This design was run with modified .lib files in place of the original ASAP7 PDK's. Gate delays, capacitances and power were changed (see the excerpt below), so these are not the results of the original ASAP7. The PDK's .lef, .gds and wire RC files are unchanged.

`src/rtl/stopwatch_ctrl.sv`:
```
// Button sequencer for the 00-59 s stopwatch: sync, debounce, run/pause/lap/clear FSM.
// Drives counter run-enable and clear, and muxes a frozen lap value to the display.
module stopwatch_ctrl #(
    parameter int DB_CYCLES = 2_500_000,
    parameter int DB_W      = $clog2(DB_CYCLES) + 1
) (
    input  logic       CLK,
    input  logic       RST,
    input  logic       BTN_SS,
    input  logic       BTN_LC,
    input  logic [3:0] NUM_1S,
    input  logic [2:0] NUM_10S,
    output logic       SW_START,
    output logic       SW_CLR,
    output logic [3:0] DISP_1S,
    output logic [2:0] DISP_10S,
    output logic [1:0] STATE
);

    typedef enum logic [1:0] {
        IDLE  = 2'b00,
        RUN   = 2'b01,
        PAUSE = 2'b10,
        LAP   = 2'b11
    } state_t;

    localparam logic [DB_W-1:0] CNT_LAST = DB_W'(DB_CYCLES - 1);

    // Bit 0 is start/stop, bit 1 is lap/clear.
    logic [1:0]      btn;
    logic [1:0]      sync1;
    logic [1:0]      sync2;
    logic [1:0]      stable;
    logic [1:0]      stable_d;
    logic [1:0]      press;
    logic [DB_W-1:0] cnt [2];

    logic            ss;
    logic            lc;
    state_t          state;
    logic            sw_start;
    logic            sw_clr;
    logic [3:0]      lap_1s;
    logic [2:0]      lap_10s;

    assign btn = {BTN_LC, BTN_SS};

    always_ff @(posedge CLK) begin
        if (RST) begin
            sync1    <= '0;
            sync2    <= '0;
            stable   <= '0;
            stable_d <= '0;
            for (int i = 0; i < 2; i++) begin
                cnt[i] <= '0;
            end
        end else begin
            sync1    <= btn;
            sync2    <= sync1;
            stable_d <= stable;
            for (int i = 0; i < 2; i++) begin
                if (sync2[i] == stable[i]) begin
                    cnt[i] <= '0;
                end else if (cnt[i] == CNT_LAST) begin
                    stable[i] <= sync2[i];
                    cnt[i]    <= '0;
                end else begin
                    cnt[i] <= cnt[i] + DB_W'(1);
                end
            end
        end
    end

    // Rising edge of the debounced level; start/stop wins a tie.
    assign press = stable & ~stable_d;
    assign ss    = press[0];
    assign lc    = press[1] & ~press[0];

    always_ff @(posedge CLK) begin
        if (RST) begin
            state    <= IDLE;
            sw_start <= 1'b0;
            sw_clr   <= 1'b0;
            lap_1s   <= '0;
            lap_10s  <= '0;
        end else begin
            sw_clr <= 1'b0;
            case (state)
                IDLE: begin
                    if (ss) begin
                        state    <= RUN;
                        sw_start <= 1'b1;
                    end else if (lc) begin
                        sw_clr <= 1'b1;
                    end
                end
                RUN: begin
                    if (ss) begin
                        state    <= PAUSE;
                        sw_start <= 1'b0;
                    end else if (lc) begin
                        state   <= LAP;
                        lap_1s  <= NUM_1S;
                        lap_10s <= NUM_10S;
                    end
                end
                LAP: begin
                    if (ss) begin
                        state    <= PAUSE;
                        sw_start <= 1'b0;
                    end else if (lc) begin
                        state <= RUN;
                    end
                end
                PAUSE: begin
                    if (ss) begin
                        state    <= RUN;
                        sw_start <= 1'b1;
                    end else if (lc) begin
                        state    <= IDLE;
                        sw_clr   <= 1'b1;
                    end
                end
                default: begin
                    state    <= IDLE;
                    sw_start <= 1'b0;
                end
            endcase
        end
    end

    assign SW_START = sw_start;
    assign SW_CLR   = sw_clr;
    assign STATE    = state;
    assign DISP_1S  = (state == LAP) ? lap_1s : NUM_1S;
    assign DISP_10S = (state == LAP) ? lap_10s : NUM_10S;

endmodule
```
`config.mk`:
```
export PLATFORM = asap7
export DESIGN_NAME = stopwatch_ctrl
export DESIGN_NICKNAME = d
export VERILOG_FILES = /design/src/rtl/stopwatch_ctrl.sv
export SDC_FILE = /design/constraint.sdc
export NUM_CORES = 1
export LEC_CHECK = 0
export ABC_AREA = 0
export BC_NLDM_LIB_FILES = /design/modified/asap7sc7p5t_AO_RVT_FF_nldm_211120.lib /design/modified/asap7sc7p5t_INVBUF_RVT_FF_nldm_220122.lib /design/modified/asap7sc7p5t_OA_RVT_FF_nldm_211120.lib /design/modified/asap7sc7p5t_SIMPLE_RVT_FF_nldm_211120.lib /design/modified/asap7sc7p5t_SEQ_RVT_FF_nldm_220123.lib
export BUFFER_PORTS_ARGS = -buffer_cell BUFx2_ASAP7_75t_R
export CAP_MARGIN = 20
export CORE_MARGIN = 1.5
export CORE_UTILIZATION = 60
export CORNER = BC
export DETAILED_ROUTE_END_ITERATION = 10
export HOLD_SLACK_MARGIN = 12.0
export PLACE_DENSITY = 0.81
export SLEW_MARGIN = 5
export SYNTH_ARGS = -nofsm -noshare
export SYNTH_HDL_FRONTEND = slang
export SYNTH_SLANG_ARGS = --single-unit
```
`constraint.sdc`:
```
# times in ps, capacitances in fF
create_clock -name CLK -period 447 [get_ports CLK]
set_input_delay 22.35 -clock CLK [delete_from_list [all_inputs] [get_ports CLK]]
set_output_delay 22.35 -clock CLK [all_outputs]
set_load 5 [all_outputs]
```
`asap7_excerpts/config.mk`:
```
# From asap7/config.mk (excerpt)
# The design's config.mk overrides what is set with ?=.
export DONT_USE_CELLS          = *x1p*_ASAP7* *xp*_ASAP7*
export DONT_USE_CELLS          += SDF* ICG*
export MIN_ROUTING_LAYER       ?= M2
export MIN_CLK_ROUTING_LAYER   ?= M4
export MAX_ROUTING_LAYER       ?= M7
```
`asap7_excerpts/tech.lef`:
```
# From asap7/lef/asap7_tech_1x_201209.lef (excerpt)
LAYER M1
  TYPE ROUTING ;
  DIRECTION VERTICAL ;
  PITCH 0.036 ;
  WIDTH 0.018 ;
END M1
LAYER M2
  TYPE ROUTING ;
  DIRECTION HORIZONTAL ;
  WIDTH 0.018 ;
  PITCH 0.045 0.036 ;
END M2
LAYER M3
  TYPE ROUTING ;
  DIRECTION VERTICAL ;
  PITCH 0.036 ;
  WIDTH 0.018 ;
END M3
LAYER M4
  TYPE ROUTING ;
  DIRECTION HORIZONTAL ;
  PITCH 0.048 ;
  WIDTH 0.024 ;
END M4
LAYER M5
  TYPE ROUTING ;
  DIRECTION VERTICAL ;
  PITCH 0.048 ;
  WIDTH 0.024 ;
END M5
LAYER M6
  TYPE ROUTING ;
  DIRECTION HORIZONTAL ;
  PITCH 0.064 ;
  WIDTH 0.032 ;
END M6
LAYER M7
  TYPE ROUTING ;
  DIRECTION VERTICAL ;
  PITCH 0.064 ;
  WIDTH 0.032 ;
  TYPE ROUTING ;
  DIRECTION VERTICAL ;
END M7
# From asap7/lef/asap7sc7p5t_28_R_1x_220121a.lef (excerpt)
SITE asap7sc7p5t
  CLASS CORE ;
  SIZE 0.054 BY 0.270 ;
END asap7sc7p5t
```
`asap7_excerpts/setRC.tcl`:
```
# From asap7/setRC.tcl (excerpt)
# Resistance in kohm and capacitance in fF, per um of wire. Final timing uses extracted values instead.
set_layer_rc -layer M2 -resistance 4.62311E-02 -capacitance 1.84542E-01
set_layer_rc -layer M3 -resistance 3.63251E-02 -capacitance 1.53955E-01
set_layer_rc -layer M4 -resistance 2.03083E-02 -capacitance 1.89434E-01
set_layer_rc -layer M5 -resistance 1.93005E-02 -capacitance 1.71593E-01
set_layer_rc -layer M6 -resistance 1.18619E-02 -capacitance 1.76146E-01
set_layer_rc -layer M7 -resistance 1.25311E-02 -capacitance 1.47030E-01
set_wire_rc -signal -resistance 3.23151E-02 -capacitance 1.73323E-01
set_wire_rc -clock -resistance 5.13971E-02 -capacitance 1.44549E-01
```
`asap7_excerpts/modified/cells.lib`:
```
/* modified .lib (not the original values) */
/* Excerpt of the modified library that the flow read. Cells: for some kinds of gate, the type with
   the most total area after synthesis (run 1). Some cells of the worst setup path after layout (run
   1) are included. Delay tables are given for some arcs of that path, cut to the rows and columns
   near its slews and loads. The other tables are samples, cut to their first index points. Units
   and nominal conditions, the same in each file, are given once. Other cells, attributes and tables
   are omitted. */
/* /design/modified/asap7sc7p5t_AO_RVT_FF_nldm_211120.lib (modified) */
library (asap7sc7p5t_AO_RVT_FF_nldm_211120) {
  delay_model : table_lookup;
  capacitive_load_unit (1,ff);
  leakage_power_unit : "1pW";
  time_unit : "1ps";
  voltage_unit : "1V";
  input_threshold_pct_fall : 50;
  input_threshold_pct_rise : 50;
  nom_voltage : 0.77;
  output_threshold_pct_fall : 50;
  output_threshold_pct_rise : 50;
  slew_lower_threshold_pct_fall : 10;
  slew_lower_threshold_pct_rise : 10;
  slew_upper_threshold_pct_fall : 90;
  slew_upper_threshold_pct_rise : 90;
  lu_table_template (delay_template_7x7_x1) {
    variable_1 : input_net_transition;
    variable_2 : total_output_net_capacitance;
  }
  cell (AOI211x1_ASAP7_75t_R) {
    area : 0.17496;
    leakage_power () {
      value : 80.5341;
    }
    pin (Y) {
      direction : output;
      function : "(!A1 * !B * !C) + (!A2 * !B * !C)";
      timing () {
        related_pin : "A1";
        timing_sense : negative_unate;
        timing_type : combinational;
        cell_rise (delay_template_7x7_x1) {
          index_1 ("5, 10, 20");
          index_2 ("0.72, 1.44");
          values ( \
            "12.6109, 16.2206", \
            "13.9874, 17.6136", \
            "16.0187, 19.91" \
          );
        }
      }
    }
    pin (A1) {
      direction : input;
      capacitance : 0.906612;
      rise_capacitance : 0.898029;
      fall_capacitance : 0.906612;
    }
    pin (A2) {
      direction : input;
      capacitance : 0.98703;
      rise_capacitance : 0.971375;
      fall_capacitance : 0.98703;
    }
    pin (B) {
      direction : input;
      capacitance : 0.965322;
      rise_capacitance : 0.949174;
      fall_capacitance : 0.965322;
    }
    pin (C) {
      direction : input;
      capacitance : 1.04908;
      rise_capacitance : 1.04908;
      fall_capacitance : 1.04745;
    }
  }
}
/* /design/modified/asap7sc7p5t_INVBUF_RVT_FF_nldm_220122.lib (modified) */
library (asap7sc7p5t_INVBUF_RVT_FF_nldm_211120) {
  lu_table_template (delay_template_7x7_x1) {
    variable_1 : input_net_transition;
    variable_2 : total_output_net_capacitance;
  }
  cell (BUFx2_ASAP7_75t_R) {
    area : 0.0729;
    leakage_power () {
      value : 249.629;
    }
    pin (Y) {
      direction : output;
      function : "A";
      timing () {
        related_pin : "A";
        timing_sense : positive_unate;
        timing_type : combinational;
        cell_rise (delay_template_7x7_x1) {
          index_1 ("5, 10");
          index_2 ("1.44, 2.88, 5.76");
          values ( \
            "19.7628, 23.3245, 29.6402", \
            "22.1375, 25.6901, 32.0097" \
          );
        }
      }
    }
    pin (A) {
      direction : input;
      capacitance : 0.455863;
      rise_capacitance : 0.455863;
      fall_capacitance : 0.455598;
    }
  }
  cell (INVx1_ASAP7_75t_R) {
    area : 0.04374;
    leakage_power () {
      value : 58.383;
    }
    pin (Y) {
      direction : output;
      function : "!A";
      timing () {
        related_pin : "A";
        timing_sense : negative_unate;
        timing_type : combinational;
        cell_rise (delay_template_7x7_x1) {
          index_1 ("5, 10, 20");
          index_2 ("0.72, 1.44, 2.88");
          values ( \
            "7.46469, 10.303, 15.861", \
            "9.58895, 12.72, 18.2529", \
            "12.5952, 16.7542, 23.3077" \
          );
        }
      }
    }
    pin (A) {
      direction : input;
      capacitance : 0.690553;
      rise_capacitance : 0.690515;
      fall_capacitance : 0.690553;
    }
  }
}
/* /design/modified/asap7sc7p5t_OA_RVT_FF_nldm_211120.lib (modified) */
library (asap7sc7p5t_OA_RVT_FF_nldm_211120) {
  lu_table_template (delay_template_7x7_x1) {
    variable_1 : input_net_transition;
    variable_2 : total_output_net_capacitance;
  }
  cell (OAI21x1_ASAP7_75t_R) {
    area : 0.11664;
    leakage_power () {
      value : 242.673;
    }
    pin (Y) {
      direction : output;
      function : "(!A1 * !A2) + (!B)";
      timing () {
        related_pin : "A1";
        timing_sense : negative_unate;
        timing_type : combinational;
        cell_rise (delay_template_7x7_x1) {
          index_1 ("5, 10");
          index_2 ("0.72, 1.44");
          values ( \
            "9.68261, 12.1159", \
            "11.5945, 13.9896" \
          );
        }
      }
    }
    pin (A1) {
      direction : input;
      capacitance : 1.12768;
      rise_capacitance : 1.12768;
      fall_capacitance : 1.11468;
    }
    pin (A2) {
      direction : input;
      capacitance : 0.981817;
      rise_capacitance : 0.980625;
      fall_capacitance : 0.981817;
    }
    pin (B) {
      direction : input;
      capacitance : 1.25479;
      rise_capacitance : 1.25423;
      fall_capacitance : 1.25479;
    }
  }
}
/* /design/modified/asap7sc7p5t_SIMPLE_RVT_FF_nldm_211120.lib (modified) */
library (asap7sc7p5t_SIMPLE_RVT_FF_nldm_250407) {
  lu_table_template (delay_template_7x7) {
    variable_1 : input_net_transition;
    variable_2 : total_output_net_capacitance;
  }
  power_lut_template (power_template_7x7) {
    variable_1 : input_transition_time;
    variable_2 : total_output_net_capacitance;
  }
  cell (AND2x2_ASAP7_75t_R) {
    area : 0.08748;
    pin (Y) {
      direction : output;
      function : "(A * B)";
      timing () {
        related_pin : "B";
        timing_sense : positive_unate;
        timing_type : combinational;
        cell_rise (delay_template_7x7) {
          index_1 ("5, 10, 20, 40");
          index_2 ("1.44, 2.88, 5.76");
          values ( \
            "22.9931, 26.9611, 33.7837", \
            "25.2917, 29.2425, 36.0863", \
            "29.5049, 33.4537, 40.3298", \
            "35.076, 39.1045, 46.0606" \
          );
        }
      }
    }
    pin (A) {
      direction : input;
      capacitance : 0.412835;
      rise_capacitance : 0.412835;
      fall_capacitance : 0.404592;
    }
    pin (B) {
      direction : input;
      capacitance : 0.421218;
      rise_capacitance : 0.420581;
      fall_capacitance : 0.421218;
    }
  }
  cell (AND3x1_ASAP7_75t_R) {
    area : 0.08748;
    cell_leakage_power : 123.806;
    leakage_power () {
      value : 123.806;
    }
    pin (Y) {
      direction : output;
      function : "(A * B * C)";
      internal_power () {
        related_pin : "C";
        rise_power (power_template_7x7) {
          index_1 ("5, 10, 20");
          index_2 ("0.72, 1.44");
          values ( \
            "0.220896, 0.226895", \
            "0.214383, 0.220317", \
            "0.208339, 0.212221" \
          );
        }
      }
    }
    pin (A) {
      direction : input;
      capacitance : 0.476925;
      rise_capacitance : 0.476268;
      fall_capacitance : 0.476925;
    }
    pin (B) {
      direction : input;
      capacitance : 0.447086;
      rise_capacitance : 0.447086;
      fall_capacitance : 0.438931;
    }
    pin (C) {
      direction : input;
      capacitance : 0.471154;
      rise_capacitance : 0.471154;
      fall_capacitance : 0.462439;
    }
  }
  cell (NAND2x1_ASAP7_75t_R) {
    area : 0.08748;
    cell_leakage_power : 138.743;
    leakage_power () {
      value : 138.743;
    }
    pin (Y) {
      direction : output;
      function : "(!A) + (!B)";
      timing () {
        related_pin : "A";
        timing_sense : negative_unate;
        timing_type : combinational;
        cell_rise (delay_template_7x7) {
          index_1 ("5, 10, 20");
          index_2 ("0.72, 1.44");
          values ( \
            "8.37534, 10.5378", \
            "10.1455, 12.3209", \
            "13.2778, 15.8662" \
          );
        }
      }
      internal_power () {
        related_pin : "B";
        rise_power (power_template_7x7) {
          index_1 ("5, 10");
          index_2 ("0.72, 1.44, 2.88");
          values ( \
            "0.160575, 0.17556, 0.189272", \
            "0.146454, 0.159455, 0.174578" \
          );
        }
      }
    }
    pin (A) {
      direction : input;
      capacitance : 0.766076;
      rise_capacitance : 0.766076;
      fall_capacitance : 0.74217;
    }
    pin (B) {
      direction : input;
      capacitance : 0.76719;
      rise_capacitance : 0.766047;
      fall_capacitance : 0.76719;
    }
  }
  cell (NOR2x1_ASAP7_75t_R) {
    area : 0.08748;
    cell_leakage_power : 79.3601;
    leakage_power () {
      value : 79.3601;
    }
    pin (Y) {
      direction : output;
      function : "(!A * !B)";
      timing () {
        related_pin : "A";
        timing_sense : negative_unate;
        timing_type : combinational;
        cell_rise (delay_template_7x7) {
          index_1 ("5, 10");
          index_2 ("0.72, 1.44");
          values ( \
            "6.38392, 8.16131", \
            "7.53061, 9.36473" \
          );
        }
      }
    }
    pin (A) {
      direction : input;
      capacitance : 1.02407;
      rise_capacitance : 0.989585;
      fall_capacitance : 1.02407;
    }
    pin (B) {
      direction : input;
      capacitance : 1.03794;
      rise_capacitance : 1.03794;
      fall_capacitance : 1.0361;
    }
  }
  cell (OR3x1_ASAP7_75t_R) {
    area : 0.08748;
    cell_leakage_power : 141.973;
    leakage_power () {
      value : 141.973;
    }
    pin (Y) {
      direction : output;
      function : "(A) + (B) + (C)";
      timing () {
        related_pin : "B";
        timing_sense : positive_unate;
        timing_type : combinational;
        cell_fall (delay_template_7x7) {
          index_1 ("20, 40, 80");
          index_2 ("1.44, 2.88");
          values ( \
            "34.0415, 39.8381", \
            "38.9331, 44.9196", \
            "46.5338, 52.6476" \
          );
        }
      }
    }
    pin (A) {
      direction : input;
      capacitance : 0.647158;
      rise_capacitance : 0.647158;
      fall_capacitance : 0.645942;
    }
    pin (B) {
      direction : input;
      capacitance : 0.607055;
      rise_capacitance : 0.595445;
      fall_capacitance : 0.607055;
    }
    pin (C) {
      direction : input;
      capacitance : 0.639805;
      rise_capacitance : 0.626831;
      fall_capacitance : 0.639805;
    }
  }
  cell (OR4x2_ASAP7_75t_R) {
    area : 0.11664;
    pin (Y) {
      direction : output;
      function : "(A) + (B) + (C) + (D)";
      timing () {
        related_pin : "D";
        timing_sense : positive_unate;
        timing_type : combinational;
        cell_fall (delay_template_7x7) {
          index_1 ("40, 80");
          index_2 ("5.76, 11.52");
          values ( \
            "61.2492, 72.9546", \
            "66.8292, 78.7628" \
          );
        }
      }
    }
    pin (A) {
      direction : input;
      capacitance : 0.650383;
      rise_capacitance : 0.650383;
      fall_capacitance : 0.649247;
    }
    pin (B) {
      direction : input;
      capacitance : 0.60783;
      rise_capacitance : 0.59625;
      fall_capacitance : 0.60783;
    }
    pin (C) {
      direction : input;
      capacitance : 0.605566;
      rise_capacitance : 0.593492;
      fall_capacitance : 0.605566;
    }
    pin (D) {
      direction : input;
      capacitance : 0.623418;
      rise_capacitance : 0.609853;
      fall_capacitance : 0.623418;
    }
  }
  cell (XOR2x2_ASAP7_75t_R) {
    area : 0.16038;
    cell_leakage_power : 397.454;
    leakage_power () {
      value : 397.454;
    }
    pin (Y) {
      direction : output;
      function : "(A * !B) + (!A * B)";
      timing () {
        related_pin : "B";
        timing_sense : non_unate;
        timing_type : combinational;
        cell_rise (delay_template_7x7) {
          index_1 ("20, 40, 80");
          index_2 ("1.44, 2.88");
          values ( \
            "49.333, 53.8977", \
            "57.0391, 61.5835", \
            "68.2726, 72.823" \
          );
        }
      }
    }
    pin (A) {
      direction : input;
      capacitance : 0.975909;
      rise_capacitance : 0.900345;
      fall_capacitance : 0.975909;
    }
    pin (B) {
      direction : input;
      capacitance : 1.06011;
      rise_capacitance : 1.06011;
      fall_capacitance : 1.0537;
    }
  }
}
/* /design/modified/asap7sc7p5t_SEQ_RVT_FF_nldm_220123.lib (modified) */
library (asap7sc7p5t_SEQ_RVT_FF_nldm_220123) {
  lu_table_template (delay_template_7x7) {
    variable_1 : input_net_transition;
    variable_2 : total_output_net_capacitance;
  }
  power_lut_template (passive_power_template_7x1) {
    variable_1 : input_transition_time;
  }
  cell (DFFHQNx1_ASAP7_75t_R) {
    area : 0.2916;
    leakage_power () {
      value : 257.694;
    }
    pin (QN) {
      direction : output;
      function : "IQN";
      timing () {
        related_pin : "CLK";
        timing_sense : non_unate;
        timing_type : rising_edge;
        cell_fall (delay_template_7x7) {
          index_1 ("20, 40, 80");
          index_2 ("1.44, 2.88, 5.76");
          values ( \
            "56.0463, 64.1269, 76.5335", \
            "61.536, 69.6147, 82.0211", \
            "68.7795, 76.8537, 89.2711" \
          );
        }
      }
    }
    pin (CLK) {
      direction : input;
      capacitance : 0.438488;
      rise_capacitance : 0.434657;
      fall_capacitance : 0.438488;
      internal_power () {
        when : "(!D * !QN)";
        fall_power (passive_power_template_7x1) {
          index_1 ("5, 10, 20");
          values ( \
            "0.481759, 0.47787, 0.474409" \
          );
        }
      }
    }
    pin (D) {
      direction : input;
      capacitance : 0.521934;
      rise_capacitance : 0.521934;
      fall_capacitance : 0.520175;
    }
    ff (IQN,IQNN) {
      clocked_on : "CLK";
      next_state : "!D";
    }
  }
}
```
The following results are with the modified .lib, not the original.
; Cells and area after synthesis (run 1), for the excerpt's cell types
[synth_cell_usage]
columns = lib_cell, count, area_um2
row1 = DFFHQNx1, 65, 18.954
row2 = NAND2x1, 38, 3.324
row3 = AND3x1, 30, 2.624
row4 = XOR2x2, 12, 1.925
row5 = AND2x2, 18, 1.575
row6 = OR3x1, 17, 1.487
row7 = OAI21x1, 12, 1.400
row8 = BUFx2, 12, 0.875
row9 = NOR2x1, 8, 0.700
row10 = INVx1, 12, 0.525
row11 = OR4x2, 4, 0.467
row12 = AOI211x1, 1, 0.175
row13 = other types (16), 72, 7.829
row14 = all cells, 301, 41.859

; Worst setup path after layout (run 1), arc by arc
; Loads are pin plus wire capacitance. Wire resistance can move a delay away from a plain table lookup.
[layout_launch]
kind = reg-to-reg
launch_clock_arrival_ps = 66.8
[layout_arcs]
columns = lib_cell, arc, edge_in_out, input_wire_delay_ps, input_slew_ps, output_load_fF, arc_delay_ps
row1 = DFFHQNx1, CLK -> QN, rise -> fall, 0.0, 33.2, 4.01, 72.5
row2 = OR5x1, A -> Y, fall -> fall, 0.1, 43.7, 5.43, 67.7
row3 = OR4x2, D -> Y, fall -> fall, 0.5, 49.8, 9.20, 69.0
row4 = OR3x1, B -> Y, fall -> fall, 1.4, 46.7, 2.63, 45.1
row5 = XOR2x2, B -> Y, fall -> rise, 0.1, 25.8, 0.44, 48.4
row6 = AND2x2, B -> Y, rise -> rise, 0.0, 11.4, 0.55, 23.4
[layout_path_end]
t_arrival_ps = 395.0
t_required_ps = 502.5
path_slack_ps = 107.4

The following results are with the modified .lib, not the original.
==> run_results.csv, run 1 <==
group,metric,value,unit
status,status,"finished, final reports clean",
sta,slew_viol_final,0,
final_layout,area_growth,11.8,%
routing,ant_nets,0,
yosys,synth_area,41.9,µm²
setup_path,arrival,395,ps
global_route,grt_pass1_wl,1020,µm
die,coreArea,67.4,µm²
clock_network,numCtsBuffers,9,
sta,hold_viol,0,
die,die_w,11.4,µm
routing,first_iter_violations,111,
sta,setup_viol,0,
final_layout,layout_commonest_cell,"DFFHQNx1",
placed_design,dp_hpwl,408,µm
sta,finalCriticalPeriod,340,ps
min_path,hold_class,"in2reg",
sta,relSlewSlack,71.1,%
clock_network,clk_pin_slew_worst_paths,35,ps
setup_path,path_max_fanout,12,
yosys,yosysWarnings,1,
final_layout,n_antenna_cell,0,
routing,vias_per_cell,6.63,
placed_design,gp_congestion,0.521,
setup_path,worstSetupPathType,"reg2reg",
clock_network,insertion_delay,68,ps
routing,vias,2673,
routing,firstDrtPassIters,3,
routing,drc_errors,0,
global_route,grt_max_degree,24,
power,vdd_ir_drop_max,0.00144,V
final_layout,fin_nets,349,
die,num_rows,30,
clock_network,tritoncts,"built",
setup_path,cp-end-kind,"register",
sta,worst_pin_slew,92.6,ps
clock_network,postCtsSetupBuffers,0,
yosys,ys_types,28,
sta,finalCritPeriodShare,76.0,%
sta,grt_setup_unrepaired,"false",
final_layout,final_cell_mix,"65 x DFFHQNx1, 56 x BUFx2, 38 x NAND2x1",
power,p_total,0.000277,W
sta,max_freq,2.94,GHz
clock_network,cts_buffer_depth,2,
global_route,grt_pass1_vias,2501,
clock_network,htreeDepth,3,
clock_network,cts_root_buffer,"BUFx2",
global_route,globalRouteOverflowTotal,0,
routing,wl_per_cell,1.49,µm
yosys,synth-seq-area-share,45.3,%
yosys,synth_seq_cells,65,
power,p_leak,57.8,nW
yosys,syn-num-nets,312,
global_route,grt_usage,6.10,%
power,p_per_area,5910,mW/mm²
final_layout,nFillCells,321,
flow_run,drv_cap,0,
die,io_pins,22,
sta,tns,0,ps
final_layout,seqCellArea,19.0,µm²
yosys,synthCells,301,
die,die_height,11.4,µm
final_layout,drive_gt1_share,37.0,%
sta,finClkSkew,6.80,ps
yosys,syn_area_per_cell,0.139,µm²
die,initial_utilization,62.1,%
routing,wirelength,599,µm
setup_path,crit_required,502,ps
setup_path,startpoint_type,"register",
placed_design,io_buffers,21,
final_layout,multi_input_area,20.8,µm²
die,dieArea,129,µm²
clock_network,cts.sinks,65,
[synthesized netlist by cell type (all sizes together)]
cell    instances  area [µm²]
DFFHQN         65        19.0
NAND2          38        3.32
AND3           31        2.73
BUF            19        1.60
OR3            19        1.75
AND2           18        1.57
OR4            16        1.69
INV            12       0.525
OA21           12        1.22
OAI21          12        1.40
XOR2           12        1.92
OA211          10        1.17
OR5             9        1.05
NOR2            8       0.700
AND4            6       0.612
OR2             6       0.525
AND5            2       0.233
XNOR2           2       0.335
AO21            1      0.0875
AOI211          1       0.175
AOI21           1       0.117
NOR3            1       0.160
[cell families (layout without fill, tap and decap cells)]
family,Yosys count,in the layout,share of synthesized area (%)
flops,65,65,45.3
xor+xnor,14,14,5.40
compound gates,37,37,9.96
simple gates,154,154,34.3
buf+inv,31,73,5.09
[worst paths after layout]
path,cells after the start,slack [ps],startpoint,endpoint
max,5,107,cnt[0][0],cnt[0][19]
min reg2reg,1,42,sync1[1],sync2[1]
max reg2reg,5,107,cnt[0][0],cnt[0][19]
min,4,19,NUM_10S[1],lap_10s[1]
[layer usage]
layer / track usage (%) / routed length (µm) / share of wire (%)
M6: 0 / 0 / 0
M3: 11.9 / 289 / 48
M5: 2.43 / 26 / 4.3
M4: 2.32 / 43 / 7.2
M7: 0 / 0 / 0
M2: 13.2 / 239 / 40
[state kept, by name (all words and copies together), names as in the netlist]
signal,count
SW_START,1
sync2,2
stable_d,2
lap_1s,4
stable,2
cnt,46
lap_10s,3
sync1,2
STATE,2
SW_CLR,1
[power breakdown]
group / switching (W) / leakage (nW) / total [W] / internal, W
Clock: 0.0000716 / 3.00 / 0.000119 / 0.0000473
Sequential: 0.000000689 / 18.3 / 0.000145 / 0.000144
Combinational: 0.00000664 / 36.5 / 0.0000128 / 0.00000610
[through the flow]
step / std cells / hold slack, ps / cell area [µm²] / worst slack [ps] / utilization [%]
after floorplan: 301 / 27.4 / 41.9 / 128 / -
after global placement: 363 / 41.9 / 43.5 / 113 / 64.6
after detailed placement: 363 / 42.0 / 43.5 / 110 / 64.6
after CTS: 403 / 18.3 / 46.8 / 108 / 69.5
after global routing: 403 / 15.6 / 46.8 / 99.9 / 69.5
final: 403 / 19.4 / 46.8 / 107 / 69.5
[final cells by class]
cell class | count | area share [%]
tap | 60 | 3.74
clock inverter | 4 | 0.592
multi-input combinational | 205 | 44.4
timing repair buffer | 45 | 7.01
clock buffer | 12 | 2.65
inverter | 12 | 1.12
sequential | 65 | 40.5
[what timing repair did]
action                                  4_1_cts  5_1_grt
gates resized for setup                       0        0
hold buffers                                 24        0
endpoints found under the hold margin        14        0
endpoints found under the setup margin        0        0
[worst max-delay path, cell delays in order, from the launching register on]
cell,delay [ps]
DFFHQNx1,72
OR5x1,68
OR4x2,69
OR3x1,45
XOR2x2,48
AND2x2,23
Note: power is estimated with default switching activity, not from simulation.
==> run 2: changes to the inputs <==
CORE_UTILIZATION = 54   (was 60)
PLACE_DENSITY = 0.77   (was 0.81)
clock period = 295 ps   (was 447 ps; I/O delays follow)
The following results are with the modified .lib, not the original.
==> run_results.csv, run 2 (synthesis results as in run 1) <==
group,metric,value,unit
status,status,"finished, final reports clean",
final_layout,nFillCells,385,
final_layout,drive_gt1_share,45.9,%
routing,m3_length,318,µm
sta,finClkSkew,6.21,ps
setup_path,cp_slowest_cell,"DFFHQNx1",
sta,finalCriticalPeriod,289,ps
min_path,worstHoldStart,"RST",
setup_path,path_buf_inv,0,
die,num_rows,32,
global_route,grt_pass1_wl,1150,µm
power,p_leak,78.6,nW
routing,drc_errors,0,
power,net-switching-power,0.000121,W
global_route,globalRouteOverflowTotal,0,
clock_network,htreeDepth,3,
sta,timing.hold.ws,17.4,ps
setup_path,crit_required,351,ps
setup_path,cp-end-kind,"register",
sta,slew_viol_final,0,
final_layout,layout_commonest_cell,"DFFHQNx1",
setup_path,cpPeakStageDelay,59,ps
setup_path,reg2reg_depth,5,
min_path,hold_class,"in2reg",
die,initial_utilization,55.4,%
power,seqPwrFrac,52.0,%
placed_design,gp_congestion,0.567,
final_layout,top_register,"cnt",
final_layout,stdcell_area,51.4,µm²
clock_network,cts_root_buffer,"BUFx2",
clock_network,tritoncts,"built",
routing,wirelength,661,µm
routing,firstDrtPassIters,4,
power,swShare,28.6,%
clock_network,cts_buffer_depth,2,
setup_path,worst_r2r_endpoint,"cnt[0][19]",
setup_path,arrival,345,ps
routing,wl_per_cell,1.44,µm
power,clockPowerShare,42.8,%
clock_network,insertion_delay,68,ps
clock_network,numCtsBuffers,9,
sta,relSlewSlack,79.8,%
clock_network,cts.sinks,65,
global_route,grt_max_degree,24,
power,internal-power,0.000301,W
flow_run,drv_cap,0,
die,die_height,11.8,µm
routing,dr_wl_m4,42,µm
power,p_per_area,8200,mW/mm²
routing,vias,2887,
routing,vias_per_cell,6.30,
min_path,holdPathStages,5,
power,vdd_ir_drop_max,0.00287,V
placed_design,postPlaceCellArea,47.0,µm²
final_layout,n_antenna_cell,0,
sta,max_freq,3.46,GHz
final_layout,area_growth,22.8,%
global_route,grt_usage,6.19,%
final_layout,largestRegisters,"cnt (46), lap_1s (4), lap_10s (3)",
sta,grt_setup_unrepaired,"true",
setup_path,crit_family,"simple AND/OR/NAND/NOR gates",
setup_path,startpoint_type,"register",
clock_network,clk_pin_slew_worst_paths,35,ps
sta,finalCritPeriodShare,97.9,%
routing,wl_m2,274,µm
routing,ant_nets,0,
global_route,grt_pass1_vias,2793,
min_path,min_to,"stable_d[1]",
die,coreArea,75.6,µm²
setup_path,worstSetupPathType,"reg2reg",
setup_path,path_max_fanout,7,
power,pwr-share-comb,5.2,%
sta,hold_viol,0,
final_layout,fin_nets,400,
placed_design,io_buffers,21,
sta,setup_viol,0,
setup_path,regToRegSetupSlack,6,ps
die,dieArea,139,µm²
setup_path,reg2reg_from,"cnt[0][3]",
die,io_pins,22,
routing,first_iter_violations,68,
placed_design,dp_hpwl,463,µm
final_layout,final_cell_mix,"65 x DFFHQNx1, 61 x BUFx2, 43 x BUFx3",
setup_path,crit_chain,"OR5x1 > OR4x2 > OR3x1 > XOR2x2 > AND2x2",
die,die_w,11.8,µm
final_layout,largest_reg_flops,46,
sta,worst_pin_slew,64.8,ps
[run 2: changes by cell type in the layout (fill, tap and decap cells not counted), sizes merged]
cell | before | now
BUF | 57 | 107
INV | 16 | 17
[run 2: how the worst max path moves through the flow]
| stage | start | endpoint | cells after the start |
|---|---|---|---|
| global route | cnt[0][0] | cnt[0][20] | 6 |
| global placement | cnt[1][4] | cnt[1][21] | 5 |
| CTS | cnt[1][5] | cnt[1][16] | 5 |
| floorplan | cnt[1][0] | cnt[1][14] | 6 |
| detailed placement | cnt[1][5] | cnt[1][16] | 5 |
| finish | cnt[0][3] | cnt[0][19] | 5 |
[run 2: timing repair]
item | CTS | global route
endpoints found under the setup margin | 0 | 9
resized for setup | 0 | 3
hold buffers | 31 | 0
endpoints found under the hold margin | 16 | 0
setup buffers | 0 | 6
[run 2: routing by layer]
| layer | part of all wire, % | vias up | GRT usage, % |
|---|---|---|---|
| M1 | - | 1225 | - |
| M2 | 41 | 1512 | 14.1 |
| M3 | 48 | 126 | 11.8 |
| M4 | 6.4 | 24 | 1.39 |
| M5 | 3.9 | 0 | 2.95 |
| M6 | 0 | 0 | 0 |
| M7 | 0 | - | 0 |
[run 2: final cells by class]
class | instances | area [µm²] | share of cell area (%)
multi-input combinational | 205 | 20.9 | 40.6
sequential | 65 | 19.0 | 36.9
tap | 64 | 1.87 | 3.63
timing repair buffer | 96 | 7.70 | 15.0
inverter | 12 | 0.525 | 1.02
clock inverter | 5 | 0.306 | 0.595
clock buffer | 11 | 1.21 | 2.35
[run 2: power by group through the flow]
stage / registers [W] / clock network [W] / logic (W)
after floorplan: 0.000228 / 0 / 0.0000104
after global placement: 0.000228 / 0 / 0.0000153
after detailed placement: 0.000228 / 0 / 0.0000154
after CTS: 0.000219 / 0.000182 / 0.0000215
after global routing: 0.000220 / 0.000192 / 0.0000230
final: 0.000219 / 0.000181 / 0.0000218
[run 2: metrics by stage]
stage	setup WS, ps	power, W	setup TNS [ps]	util [%]	std cells
6_report	6.28	0.000422	0	68.0	458
5_1_grt	-2.13	0.000435	-4.52	68.0	458
4_1_cts	1.95	0.000422	0	67.2	452
3_5_place_dp	-0.490	0.000243	-0.490	62.2	405
3_3_place_gp	2.57	0.000243	0	62.2	405
2_1_floorplan	-19.8	0.000239	-106	-	301
[run 2: worst reg2reg max path, stage by stage, from the launching register on]
cell and delay (ps):
DFFHQNx1 59, OR5x1 50, OR4x2 55, OR3x1 43, XOR2x2 47, AND2x2 24
==> run 3: changes to the inputs <==
CORE_UTILIZATION = 56   (was 54)
CTS_BUF_LIST = BUFx2_ASAP7_75t_R   (was default)
HOLD_SLACK_MARGIN = default   (was 12.0)
PLACE_DENSITY = 0.8   (was 0.77)
The following results are with the modified .lib, not the original.
==> run_results.csv, run 3 (synthesis results as in run 1) <==
group,metric,value,unit
global_route,grt_pass1_wl,1130,µm
sta,finClkSkew,5.00,ps
sta,worst_pin_slew,96.2,ps
placed_design,gp_congestion,0.536,
sta,relSlewSlack,69.9,%
die,io_pins,22,
sta,finalWorstSetupSlack,6.21,ps
die,dieArea,136,µm²
power,swShare,29.2,%
die,coreArea,71.9,µm²
die,num_rows,31,
setup_path,worstSetupPathType,"reg2reg",
routing,dr_wl_m4,44,µm
routing,first_iter_violations,45,
setup_path,cp-end-kind,"register",
setup_path,arrival,342,ps
sta,finalCriticalPeriod,289,ps
final_layout,layout_commonest_cell,"DFFHQNx1",
final_layout,n_antenna_cell,0,
die,initial_utilization,58.2,%
global_route,grt_max_degree,24,
clock_network,insertion_delay,67,ps
setup_path,crit_start,"cnt[1][0]",
final_layout,nFillCells,332,
final_layout,seqCellArea,19.0,µm²
power,net-switching-power,0.000111,W
placed_design,dp_hpwl,468,µm
clock_network,numCtsBuffers,9,
min_path,worstHoldStart,"BTN_SS",
global_route,globalRouteOverflowTotal,0,
final_layout,multi_input_area,20.8,µm²
placed_design,pre_cts_ws,4.10,ps
clock_network,cts_root_buffer,"BUFx2",
power,vdd_ir_drop_max,0.00228,V
final_layout,top_register,"cnt",
sta,setup_viol,0,
setup_path,path_max_fanout,4,
routing,ant_nets,0,
routing,wirelength,684,µm
clock_network,cts_buffer_depth,2,
power,internal-power,0.000269,W
sta,hold_viol,0,
routing,wl_m2,285,µm
power,p_per_area,7570,mW/mm²
status,status,"finished, final reports clean",
clock_network,tritoncts,"built",
setup_path,crit_required,348,ps
power,clockPowerShare,37.1,%
sta,grt_setup_unrepaired,"true",
die,die_w,11.6,µm
power,seqPwrFrac,57.6,%
power,p_total,0.000380,W
routing,vias_per_cell,6.49,
sta,slew_viol_final,0,
global_route,grt_usage,6.21,%
clock_network,htreeDepth,3,
sta,max_freq,3.46,GHz
routing,firstDrtPassIters,3,
power,p_leak,76.0,nW
clock_network,clk_pin_slew_worst_paths,32,ps
final_layout,area_growth,20.1,%
min_path,hold_class,"in2reg",
placed_design,io_buffers,21,
die,die_height,11.6,µm
final_layout,largestRegisters,"cnt (46), lap_1s (4), lap_10s (3)",
routing,wl_per_cell,1.53,µm
sta,finalCritPeriodShare,97.9,%
routing,drc_errors,0,
routing,vias,2894,
routing,m3_length,332,µm
clock_network,cts.sinks,65,
setup_path,reg2reg_from,"cnt[1][0]",
final_layout,fin_nets,390,
power,pwr-share-comb,5.3,%
global_route,grt_pass1_vias,2634,
setup_path,startpoint_type,"register",
final_layout,final_cell_mix,"65 x DFFHQNx1, 54 x BUFx2, 42 x BUFx3",
setup_path,regToRegSetupSlack,6,ps
final_layout,largest_reg_flops,46,
final_layout,drive_gt1_share,43.8,%
flow_run,drv_cap,0,
run 3: routing by layer:
metal  vias up  GRT usage (%)  part of all wire, %
M1        1206              -                    -
M2        1555           14.1                   42
M3         112           12.0                   49
M4          21           1.85                  6.4
M5           0           2.40                  3.1
M6           0              0                    0
M7           -              0                    0
run 3: timing repair:
| action | in CTS | in global routing |
|---|---|---|
| setup buffers | 0 | 7 |
| hold buffers | 20 | 1 |
| hold endpoints to repair | 15 | 2 |
| endpoints found under the setup margin | 0 | 10 |
| resized for setup | 0 | 3 |
run 3: worst paths after layout:
kind / to / cells past startpoint
max: cnt[1][18] / 7
min reg2reg: sync2[1] / 1
min: sync1[0] / 4
max reg2reg: cnt[1][18] / 7
run 3: layout make-up:
cell class / instances / area share, %
Multi-Input combinational cell: 205 / 41.5
Sequential cell: 65 / 37.7
Timing Repair Buffer: 86 / 14.0
Tap cell: 62 / 3.60
Clock buffer: 12 / 1.74
Inverter: 12 / 1.04
Clock inverter: 4 / 0.435
run 3: metrics by stage:
step / setup TNS (ps) / hold slack (ps) / area [µm²] / util [%] / std cells
after global routing: -8.57 / 0.319 / 50.3 / 69.9 / 446
after detailed placement: 0 / 35.4 / 46.9 / 65.3 / 402
after floorplan: -106 / 19.8 / 42.0 / - / 301
after CTS: 0 / 0.675 / 49.5 / 68.8 / 438
final: 0 / 3.92 / 50.3 / 69.9 / 446
after global placement: 0 / 35.3 / 46.9 / 65.3 / 402
run 3: power by group through the flow:
stage	logic (W)	registers (W)	clock network, W
global placement	0.0000157	0.000228	0
CTS	0.0000200	0.000219	0.000142
finish	0.0000202	0.000219	0.000141
detailed placement	0.0000158	0.000228	0
floorplan	0.0000104	0.000228	0
global route	0.0000213	0.000219	0.000152
run 3: critical path, cell delays in order (launching register included):
cell and delay, ps:
DFFHQNx1 60, OR5x1 57, BUFx3 30, OR3x1 31
BUFx3 27, OR3x1 32, NAND2x1 10, AND3x1 29
